===== src/rtl/fpu_req_scheduler.sv =====
// fpu_req_scheduler
//
// Front end that shares one in-order, pipelined FP16 add/mul core between two requesters.
// Requests (ADD/SUB/MULT) arrive over valid/ready, are arbitrated round-robin and issued to the
// core one per cycle through a registered issue stage. Every accepted request leaves a tag
// {requester_id, err} in a small FIFO. Core results, which come back in issue order, pop the head
// tag and are routed to the requester named in it. Unsupported opcodes are never issued: their
// tag is answered with an error response once it reaches the FIFO head.
//
// Ports
//   clk, rst                   clock, synchronous active-high reset
//   req{0,1}_valid/ready       request handshake (accepted when valid & ready)
//   req{0,1}_op                3'b000 ADD, 3'b001 SUB, 3'b010 MULT, anything else unsupported
//   req{0,1}_a, req{0,1}_b     FP16 operands
//   rsp{0,1}_valid             one-cycle response pulse
//   rsp{0,1}_data, _err        FP16 result / unsupported-op flag (held while valid is low)
//   dp_valid, dp_op            issue strobe and operation (0 add, 1 mul) to the core
//   dp_a, dp_b                 core operands (dp_b sign already flipped for SUB)
//   dp_rvalid, dp_result       core result strobe and data, in issue order
//   busy                       tags outstanding or an issue in progress

module fpu_req_scheduler #(
  // Tag FIFO depth = max accepted-but-unanswered ops. Must be a power of two, >= 2.
  parameter int unsigned MAX_INFLIGHT = 4
) (
  input  logic        clk,
  input  logic        rst,

  input  logic        req0_valid,
  output logic        req0_ready,
  input  logic [2:0]  req0_op,
  input  logic [15:0] req0_a,
  input  logic [15:0] req0_b,

  input  logic        req1_valid,
  output logic        req1_ready,
  input  logic [2:0]  req1_op,
  input  logic [15:0] req1_a,
  input  logic [15:0] req1_b,

  output logic        rsp0_valid,
  output logic [15:0] rsp0_data,
  output logic        rsp0_err,

  output logic        rsp1_valid,
  output logic [15:0] rsp1_data,
  output logic        rsp1_err,

  output logic        dp_valid,
  output logic        dp_op,
  output logic [15:0] dp_a,
  output logic [15:0] dp_b,
  input  logic        dp_rvalid,
  input  logic [15:0] dp_result,

  output logic        busy
);

  localparam int unsigned PtrW = (MAX_INFLIGHT > 1) ? $clog2(MAX_INFLIGHT) : 1;
  localparam int unsigned CntW = PtrW + 1;
  localparam logic [CntW-1:0] CntFull = CntW'(MAX_INFLIGHT);

  localparam logic [2:0]  OpAdd  = 3'b000;
  localparam logic [2:0]  OpSub  = 3'b001;
  localparam logic [2:0]  OpMul  = 3'b010;
  localparam logic [15:0] ErrNaN = 16'h7E00;

  // ---------------------------------------------------------------------------------------------
  // Tag FIFO state
  // ---------------------------------------------------------------------------------------------
  logic [CntW-1:0]         count_q, count_d;
  logic [PtrW-1:0]         wr_ptr_q, rd_ptr_q;
  logic [MAX_INFLIGHT-1:0] tag_id_q;
  logic [MAX_INFLIGHT-1:0] tag_err_q;

  // Requester that wins a tie; points away from the most recent grant.
  logic prio_q;

  logic fifo_full, fifo_empty;
  logic head_id, head_err;
  logic push, pop;

  assign fifo_full  = (count_q == CntFull);
  assign fifo_empty = (count_q == '0);
  assign head_id    = tag_id_q[rd_ptr_q];
  assign head_err   = tag_err_q[rd_ptr_q];

  // ---------------------------------------------------------------------------------------------
  // Arbitration. Ready looks only at the valids, registered occupancy and the pointer, so a pop
  // in the same cycle never re-opens a full FIFO.
  // ---------------------------------------------------------------------------------------------
  always_comb begin
    req0_ready = 1'b0;
    req1_ready = 1'b0;
    if (!fifo_full) begin
      req0_ready = req0_valid & (~req1_valid | ~prio_q);
      req1_ready = req1_valid & (~req0_valid |  prio_q);
    end
  end

  logic        accept;
  logic        grant_id;
  logic [2:0]  sel_op;
  logic [15:0] sel_a, sel_b;
  logic        sel_err;
  logic        sel_issue;

  assign accept   = req0_ready | req1_ready;
  assign grant_id = req1_ready;

  always_comb begin
    sel_op = req0_op;
    sel_a  = req0_a;
    sel_b  = req0_b;
    if (grant_id) begin
      sel_op = req1_op;
      sel_a  = req1_a;
      sel_b  = req1_b;
    end
  end

  always_comb begin
    sel_err = 1'b1;
    unique case (sel_op)
      OpAdd, OpSub, OpMul: sel_err = 1'b0;
      default:             sel_err = 1'b1;
    endcase
  end

  assign sel_issue = accept & ~sel_err;

  // ---------------------------------------------------------------------------------------------
  // Result path. A core result always belongs to the head tag. An error tag at the head is
  // answered on its own; the core cannot return a result while an error tag sits at the head,
  // because everything ahead of it has already been answered.
  // ---------------------------------------------------------------------------------------------
  assign push = accept;
  assign pop  = ~fifo_empty & (dp_rvalid | head_err);

  always_comb begin
    count_d = count_q;
    unique case ({push, pop})
      2'b10:   count_d = count_q + 1'b1;
      2'b01:   count_d = count_q - 1'b1;
      default: count_d = count_q;
    endcase
  end

  logic [15:0] rsp_data_nxt;
  logic        rsp_err_nxt;

  always_comb begin
    rsp_data_nxt = dp_result;
    rsp_err_nxt  = 1'b0;
    if (!dp_rvalid) begin
      rsp_data_nxt = ErrNaN;
      rsp_err_nxt  = 1'b1;
    end
  end

  // ---------------------------------------------------------------------------------------------
  // State
  // ---------------------------------------------------------------------------------------------
  always_ff @(posedge clk) begin
    if (rst) begin
      count_q    <= '0;
      wr_ptr_q   <= '0;
      rd_ptr_q   <= '0;
      tag_id_q   <= '0;
      tag_err_q  <= '0;
      prio_q     <= 1'b0;
      dp_valid   <= 1'b0;
      dp_op      <= 1'b0;
      dp_a       <= '0;
      dp_b       <= '0;
      rsp0_valid <= 1'b0;
      rsp0_data  <= '0;
      rsp0_err   <= 1'b0;
      rsp1_valid <= 1'b0;
      rsp1_data  <= '0;
      rsp1_err   <= 1'b0;
    end else begin
      count_q <= count_d;

      if (push) begin
        tag_id_q[wr_ptr_q]  <= grant_id;
        tag_err_q[wr_ptr_q] <= sel_err;
        wr_ptr_q            <= wr_ptr_q + 1'b1;
        prio_q              <= ~grant_id;
      end

      if (pop) begin
        rd_ptr_q <= rd_ptr_q + 1'b1;
      end

      // Issue stage: operands only move on a real issue, otherwise they hold.
      dp_valid <= sel_issue;
      if (sel_issue) begin
        dp_op <= (sel_op == OpMul);
        dp_a  <= sel_a;
        dp_b  <= (sel_op == OpSub) ? {~sel_b[15], sel_b[14:0]} : sel_b;
      end

      rsp0_valid <= pop & ~head_id;
      rsp1_valid <= pop &  head_id;
      if (pop && !head_id) begin
        rsp0_data <= rsp_data_nxt;
        rsp0_err  <= rsp_err_nxt;
      end
      if (pop && head_id) begin
        rsp1_data <= rsp_data_nxt;
        rsp1_err  <= rsp_err_nxt;
      end
    end
  end

  assign busy = ~fifo_empty | dp_valid;

endmodule


===== config.mk =====
export PLATFORM = asap7
export DESIGN_NAME = fpu_req_scheduler
export DESIGN_NICKNAME = d
export VERILOG_FILES = /design/src/rtl/fpu_req_scheduler.sv
export SDC_FILE = /design/constraint.sdc
export NUM_CORES = 1
export LEC_CHECK = 0
export ABC_AREA = 1
export BUFFER_PORTS_ARGS = -buffer_cell BUFx2_ASAP7_75t_R
export CORE_MARGIN = 1
export CORE_UTILIZATION = 58
export CORNER = TC
export CTS_BUF_LIST = BUFx8_ASAP7_75t_R
export DETAILED_ROUTE_END_ITERATION = 16
export GPL_TIMING_DRIVEN = 0
export PLACE_DENSITY = 0.89
export SYNTH_ARGS = -nofsm -noshare
export SYNTH_HDL_FRONTEND = slang
export SYNTH_SLANG_ARGS = --single-unit

===== constraint.sdc =====
# times in ps, capacitances in fF
create_clock -name clk -period 530 [get_ports clk]
set_clock_uncertainty 15 [all_clocks]
set_input_delay 26.5 -clock clk [delete_from_list [all_inputs] [get_ports clk]]
set_output_delay 26.5 -clock clk [all_outputs]
set_load 0.5 [all_outputs]

After elaboration in Yosys (flattened, before gate mapping):

Cells that the tools add are included.

* output and inout port bits: 73
* latch bits: 0
* ROM bits: 0
* memories: 0
* RAM bits: 0
* word-level logic and storage cells: 72
* register bits after elaboration: 86

* equal/unequal tests: 5
* divide/modulo/power cells: 0
* bitwise logic cells: 18
* reductions and logical operators: 8
* shift-type cells: 0
* multiply operators: 0
* magnitude comparators: 3
* mux-type cells: 18
* add/sub/neg operators: 4

Operators with widths (number)
* 2-to-1 mux 16 bit: 4
* bitwise mux 4 bit: 2
* 2-to-1 mux 1 bit: 7
* inverter 1 bit: 7
* AND 1 bit: 6
* logical NOT 3 bit: 2
* less-than comparator 2 x 3 -> 1 bit, second input constant: 2
* one-hot mux 3 bit (2 select lines): 1
* bitwise OR 1 bit: 5
* adder 2 x 1 -> 2 bit, second input constant: 2
* binary-select mux 1 bit (select 2 bit): 2
* adder 3 x 1 -> 3 bit, second input constant: 1
* == test 3 x 1 -> 1 bit, second input constant: 1
* == test 3 x 2 -> 1 bit, second input constant: 1
* == test 3 bit, second input constant: 1
* logical AND 1 bit: 3
* 2-to-1 mux 3 bit: 1
* OR reduction 3 bit: 1
* subtractor 3 x 1 -> 3 bit, second input constant: 1
* demux 1 bit (select 2 bit): 1
* == test 2 x 1 -> 1 bit, second input constant: 1
* == test 2 bit, second input constant: 1
* >= comparator 2 x 1 -> 1 bit, second input constant: 1
* nonzero test 2 bit: 1
* logical NOT 1 bit: 1

Depth between registers and ports, before layout:

Gate-level depths: netlist of run 1.

* word-level depth: 9
* gate-level depth with buffers: 10
* depth with buffers taken out: 9

Least setup slack after synthesis of run 1:

No wires, ideal clock.

* path type: register to register
* start point: reg count_q[0]
* end point: reg dp_a[10]
* library setup time: 20.5 ps
* setup slack: 190.3 ps
* data arrival time: 304.2 ps
* cell stages (with the launch flop): 9
* clock period less this slack: 339.7 ps
* required time: 494.5 ps
* cell sequence: DFFHQNx1 -> NAND2x2 -> NOR2x2 -> AOI21x1 -> INVx5 -> AOI21x1 -> BUFx6f -> NOR2x1 -> NOR2x2

* longest elaborated chain between the ends: 6
* elaborated cells on any way between the ends: 11

Ends and longest elaborated chain
* start, declared: line 71 `logic [CntW-1:0] count_q, count_d;`
* start signal, assigned: line 183 `count_q <= count_d;`
* == test 3 bit (*): line 83 `assign fifo_full = (count_q == CntFull);`
* 2-to-1 mux 1 bit: line 95 `if (!fifo_full) begin`
* 2-to-1 mux 3 bit: line 115 `if (grant_id) begin`
* == test 3 x 2 -> 1 bit, or another cell as far along: line 124 `unique case (sel_op)`
* OR reduction 3 bit: line 124
* AND 1 bit: line 130 `assign sel_issue = accept & ~sel_err;`
* end signal, assigned: line 200 `dp_a <= sel_a;`
* end, declared: line 51 `output logic [15:0] dp_a,`

Mark *: on every way between the ends. The rest lies on a longest branch, timed or not.
A chain may end at the register's enable or synchronous reset.

Final worst setup path of run 1:

* start point: reg count_q[0]
* end point: reg dp_b[6]

* longest elaborated chain between the ends: 6
* elaborated cells on any way between the ends: 12

Ends and longest elaborated chain
* == test 3 bit (*): line 83
* 2-to-1 mux 1 bit: line 95
* 2-to-1 mux 3 bit: line 115
* == test 3 x 2 -> 1 bit, or another cell as far along: line 124
* OR reduction 3 bit: line 124
* AND 1 bit: line 130
* end signal, assigned: line 201 `dp_b <= (sel_op == OpSub) ? {~sel_b[15], sel_b[14:0]} : sel_b;`
* end, declared: line 52 `output logic [15:0] dp_b,`

Marks and branches as above.

==> results of run 1 <==
==> worst paths after layout <==
| check | from | end | slack (ps) | depth (start not counted) |
|---|---|---|---|---|
| max | count_q[0] | dp_b[6] | 158 | 8 |
| min | req0_a[4] | dp_a[4] | 0.5 | 4 |
| max reg2reg | count_q[0] | dp_b[6] | 158 | 8 |
| min reg2reg | rsp1_data[12] | rsp1_data[12] | 38 | 1 |
==> cell usage in the layout (no fill, tap or decap), types with 6 or more instances in the layout <==
cell	netlist	final
AND2x2	6	6
INVx1	95	96
OAI21x1	53	53
INVx2	4	6
NAND3x1	6	6
BUFx8	0	9
BUFx6f	6	6
AOI21x1	46	46
NOR2x2	18	18
NAND2x1	23	23
DFFHQNx1	86	86
AO21x1	65	65
BUFx2	20	213
NOR2x1	69	69
OA21x2	14	14
AND3x1	38	38
==> layout make-up <==
class                   count  area share [%]
plain buffers              31            3.27
clock buffers               9            1.82
clock inverters             7           0.690
inverters                 100            5.19
multi-input cells         349            41.2
flip-flops and latches     86            29.0
well taps                  78            2.63
repair buffers            193            16.2
==> worst register-to-register path: cells and delay by family (launching register included) <==
family / cells / stage delay [ps]
AO/OA/AOI/OAI: 2 / 112
AND/OR/NAND/NOR: 4 / 97
flip-flops: 1 / 75
buffers and inverters: 2 / 61
==> kinds of logic (layout without fill, tap and decap cells) <==
kind of cell | Yosys count | after routing | share of synthesized area (%)
AOI/OAI and AO/OA | 181 | 181 | 28.1
xor gates and xnor gates | 2 | 2 | 0.471
and+or+nand+nor | 166 | 166 | 23.9
DFF | 86 | 86 | 36.8
buffers and inverters | 131 | 340 | 10.8
==> metrics by stage <==
stage                     setup WS [ps]  cell area, µm²  instances  hold WS (ps)  util [%]
after floorplan                     190            68.1        566          20.0         -
after global placement              165            82.2        807          37.8      72.3
after detailed placement            160            82.2        807          38.1      72.3
after CTS                           161            86.5        852        0.0981      76.1
after global routing                145            86.6        853         0.305      76.1
final                               158            86.6        853         0.479      76.1
==> registers in the layout (all words and copies together), names as in the netlist <==
name / flops
rsp1_data: 16
rsp1_valid: 1
tag_err_q: 4
rd_ptr_q: 2
tag_id_q: 4
rsp0_valid: 1
rsp1_err: 1
dp_b: 16
wr_ptr_q: 2
dp_valid: 1
dp_a: 16
dp_op: 1
count_q: 3
prio_q: 1
rsp0_data: 16
rsp0_err: 1
==> what timing repair did <==
item | 4_1_cts | 5_1_grt
setup buffers | 0 | 0
hold buffers | 29 | 1
endpoints found under the hold margin | 25 | 1
endpoints found under the setup margin | 0 | 0
==> routing by layer <==
layer,part of all wire (%),wire length (µm),track usage (%)
M2,35,525,23.3
M3,49,744,23.5
M4,8.6,131,2.65
M5,7.5,113,5.29
M6,0,0,0
M7,0,0,0
==> power by group <==
| group | internal, mW | total (mW) | switching [mW] | leakage, nW |
|---|---|---|---|---|
| clock network | 0.0641 | 0.137 | 0.0732 | 2.84 |
| logic | 0.166 | 0.391 | 0.225 | 50.9 |
| registers | 0.281 | 0.309 | 0.0279 | 19.2 |
==> impl_metrics.toml, run 1 <==
[synth]
postSynthAreaPerCell_um2 = 0.120
yosysWarningCount = 1
post-synth-top-area-fraction_pct = 36.8
yosys.area.top_type = "DFFHQNx1"
synthesis.nets = 657
ys_seq_area_share_pct = 36.8
syn-instance-count = 566
syn_area_um2 = 68.1
synthDistinctLibCells = 26
synth-async-reset-ratio_pct = 0
synth_top_cells_by_area = "DFFHQNx1 37%, OAI21x1 9.1%, NOR2x1 8.9%"
ys_seq_elements = 86
yosys-top-cells-count = "95 x INVx1, 86 x DFFHQNx1, 69 x NOR2x1"
yosysMostFrequentCell = "INVx1"
yosys_most_used_dff = "DFFHQNx1"

[sta]
fin_setup_tns_ps = 0
final_max_slew_viol_count = 0
setup_viol_count_final = 0
achievable-frequency_ghz = 2.69
slew_headroom_pct = 63.0
report.final.hold_viol_count = 0
rsz_0062_raised_after_global_routing = "no"
worst-slew-pin-transition_ps = 118
min_period_over_period_pct = 70.1
post-route-min-period_ps = 372

[status]
outcome = "complete, no violations"

[job]
maxCapViolCount = 0

[floorplanning]
design.portCount = 164
rows = 39
chipWidth_um = 12.8
die-area_um2 = 165
initial_utilization_pct = 59.9
coreArea_um2 = 114
die_y_um = 12.8

[worst_setup_path]
timing.critical_path.from_type = "register"
buffers_and_inverters_on_the_worst_path = 2
setup.worst_path.end_class = "register"
cell_chain_of_the_critical_path = "NAND2x2 > NOR2x2 > AOI21x1 > INVx5 > AOI21x1 > BUFx6f > NOR2x1 > NOR2x2"
slowest_stage = "DFFHQNx1"
worstPathArrival_ps = 398
timing.critical_path.max_delay_family = "compound AO/OA/AOI/OAI gates"
crit_fanout = 10
data_required_critical_path_ps = 557
critPathMaxStageDelay_ps = 75
critPathKind = "register to register"

[clock_tree]
clkSlewWorstSetupHoldPaths_ps = 18
cts_htree_levels = 3
cts_root_buf = "BUFx8"
clkSinkCount = 86
cts-resized-gates = 0
cts-buffers-inserted = 9
insertion_delay_ps = 54
clockBufferDepth = 2
cts_tree = "done"

[power]
leakage_nw = 72.9
pwr_density_cell_mw_per_mm2 = 9680
vdd.ir_drop.worst_uv = 6080
report.power.total_mw = 0.838

[cells_and_area]
diodes = 0
syn_to_final_growth_pct = 27.2
design.final.nets = 861
drive_gt1_share_pct = 37.3
multi_input_area_um2 = 35.7
fillers = 563
regArea_um2 = 25.1

[drt]
drt_first_iter_violations = 68
remaining_drc_errors = 0
via_count = 5458
ant_nets = 0
detailedRoute.firstPassIterationCount = 3
route.detailed.wl_per_inst_um = 1.78
wirelength_um = 1520
vias_per_cell = 6.40

[place]
gp_congestion = 0.547
dp_hpwl_um = 1180
port-buffer-count = 163

[global_routing]
globalRoute.totalOverflow = 0
pin_count_of_the_biggest_net_entering_global_routing = 16
first_global_vias = 5397
grt_use_total_pct = 11.2
grt_pass1_wl_um = 2410

[hold_path]
min_path_type = "primary input to register"
No activity file was read; power rests on OpenSTA's default activity.
==> inputs of run 2 (changes only) <==
--- a/config.mk
+++ b/config.mk
@@ -8,12 +8,12 @@
 export ABC_AREA = 1
 export BUFFER_PORTS_ARGS = -buffer_cell BUFx2_ASAP7_75t_R
 export CORE_MARGIN = 1
-export CORE_UTILIZATION = 58
+export CORE_UTILIZATION = 54
 export CORNER = TC
 export CTS_BUF_LIST = BUFx8_ASAP7_75t_R
 export DETAILED_ROUTE_END_ITERATION = 16
 export GPL_TIMING_DRIVEN = 0
-export PLACE_DENSITY = 0.89
+export PLACE_DENSITY = 0.84
 export SYNTH_ARGS = -nofsm -noshare
 export SYNTH_HDL_FRONTEND = slang
 export SYNTH_SLANG_ARGS = --single-unit
==> constraint.sdc (replaced) <==
# times in ps, capacitances in fF
create_clock -name clk -period 355 [get_ports clk]
set_clock_uncertainty 15 [all_clocks]
set_input_delay 17.75 -clock clk [delete_from_list [all_inputs] [get_ports clk]]
set_output_delay 17.75 -clock clk [all_outputs]
set_load 0.5 [all_outputs]
==> impl_metrics.toml, run 2 (synthesis gave the netlist of run 1 again) <==
[status]
outcome = "complete, no violations"

[power]
net-switching-power_mw = 0.488
cell_internal_pwr_mw = 0.791
report.power.total_mw = 1.28
pwr_density_cell_mw_per_mm2 = 14200
clock_share_of_power_pct = 16.9
power_switching_share_pct = 38.1
power.share.combinational_pct = 46.7
leakage_nw = 76.3
pwr-share-seq_pct = 36.4
vdd.ir_drop.worst_uv = 9090

[worst_setup_path]
setup.worst_path.end_class = "register"
worst-r2r-cell-count = 10
rr_endpoint = "dp_b[5]"
rr_startpoint = "count_q[2]"
crit_fanout = 10
cell_chain_of_the_critical_path = "INVx2 > NAND3x2 > NAND2x1 > BUFx6f > OAI21x1 > NAND2x1 > AOI21x1 > BUFx6f > NOR2x1 > NOR2x2"
critPathMaxStageDelay_ps = 65
data_required_critical_path_ps = 382
critPathKind = "register to register"
register_to_register_setup_slack_ps = 12
slowest_stage = "DFFHQNx1"
worstPathArrival_ps = 370
timing.critical_path.from_type = "register"

[place]
gp_congestion = 0.548
post-place-cells = 811
port-buffer-count = 163
dp_hpwl_um = 1170
detailed_place.area_um2 = 82.3

[floorplanning]
rows = 41
die-area_um2 = 175
initial_utilization_pct = 55.0
die_y_um = 13.2
coreArea_um2 = 124
design.portCount = 164
chipWidth_um = 13.2

[global_routing]
first_global_vias = 5596
globalRoute.totalOverflow = 0
pin_count_of_the_biggest_net_entering_global_routing = 15
grt.m3_usage_pct = 22.3
grt_use_total_pct = 11.1
use_m2_pct = 23.7
grt_use_m4_pct = 2.45
grt_busiest_layer = "M2"
grt_pass1_wl_um = 2560

[sta]
setup_viol_count_final = 0
timing.hold.ws_ps = 3.83
worst-slew-pin-transition_ps = 94.6
min_period_over_period_pct = 96.7
achievable-frequency_ghz = 2.91
slew_headroom_pct = 70.4
final_max_slew_viol_count = 0
post-route-min-period_ps = 343
rsz_0062_raised_after_global_routing = "no"
report.final.hold_viol_count = 0

[hold_path]
min_path_type = "primary input to register"
min_to = "dp_op"
hold_path_cell_cnt = 6
timing.hold.worst.start = "req0_op[1]"

[clock_tree]
cts_htree_levels = 3
cts_root_buf = "BUFx8"
clkSinkCount = 86
insertion_delay_ps = 54
clkSlewWorstSetupHoldPaths_ps = 17
cts_tree = "done"
cts-buffers-inserted = 9
clockBufferDepth = 2

[cells_and_area]
diodes = 0
layout.cells.most_common = "BUFx2"
syn_to_final_growth_pct = 32.2
layout.cells.most_common_list = "249 x BUFx2, 96 x INVx1, 84 x DFFHQNx1"
final_cell_area_um2 = 90.0
instances_no_fill = 896
design.final.nets = 900
drive_gt1_share_pct = 40.7
fillers = 604

[drt]
via_count = 5707
detailedRoute.firstPassIterationCount = 4
route.detailed.wl_per_inst_um = 1.78
ant_nets = 0
wirelength_um = 1600
remaining_drc_errors = 0
drt_first_iter_violations = 112
vias_per_cell = 6.37

[job]
maxCapViolCount = 0
-- run 2: worst max-delay path by stage --
stage,from,endpoint,slack [ps],depth (start not counted)
2_1_floorplan,count_q[0],dp_a[10],15,8
3_3_place_gp,count_q[0],dp_b[6],-11,8
3_5_place_dp,count_q[0],dp_b[5],-13,8
4_1_cts,count_q[0],dp_a[6],2,9
5_1_grt,count_q[2],dp_a[9],0.7,10
6_report,count_q[2],dp_b[5],12,10
-- run 2: cell type report --
type,count,area (µm²),area share [%]
tap,82,2.39,2.66
inverter,100,4.49,4.99
buffer,31,2.83,3.14
sequential,86,25.1,27.9
clock inverter,5,0.408,0.454
timing repair buffer,232,17.0,18.9
clock buffer,11,1.92,2.14
multi-input combinational,349,35.8,39.8
-- run 2: critical path, delay by kind of cell (launching register included) --
kind                   cells  cell delay (ps)
AND/OR/NAND/NOR            5              102
buffers and inverters      3               86
flip-flops                 1               65
AO/OA/AOI/OAI              2               56
-- run 2: layer usage --
layer  up-vias  wire length, µm  part of all wire [%]
M6           0                0                     0
M7           -                0                     0
M1        2285                -                     -
M3         371              765                    48
M4         133              131                   8.2
M2        2918              567                    36
M5           0              131                   8.2
-- run 2: metrics by stage --
step / setup slack, ps / util [%] / TNS [ps]
final: 11.8 / 72.7 / 0
after floorplan: 15.3 / - / 0
after global placement: -10.9 / 66.5 / -248
after global routing: 0.716 / 72.7 / 0
after CTS: 1.97 / 72.6 / 0
after detailed placement: -12.7 / 66.5 / -282
-- run 2: power by group through the flow --
stage                     Combinational, mW  Sequential (mW)  Clock (mW)
final                                 0.597            0.465       0.216
after global routing                  0.627            0.468       0.226
after CTS                             0.595            0.465       0.217
after detailed placement              0.576            0.474           0
after global placement                0.566            0.472           0
after floorplan                       0.445            0.469           0
-- run 2: timing repair --
item                                   4_1_cts  5_1_grt
endpoints found under the hold margin       63        1
hold buffers                                65        1
setup endpoints to repair                   30       31
setup buffers                                2        1
gates resized for setup                      2        1
pin swaps                                    0        1
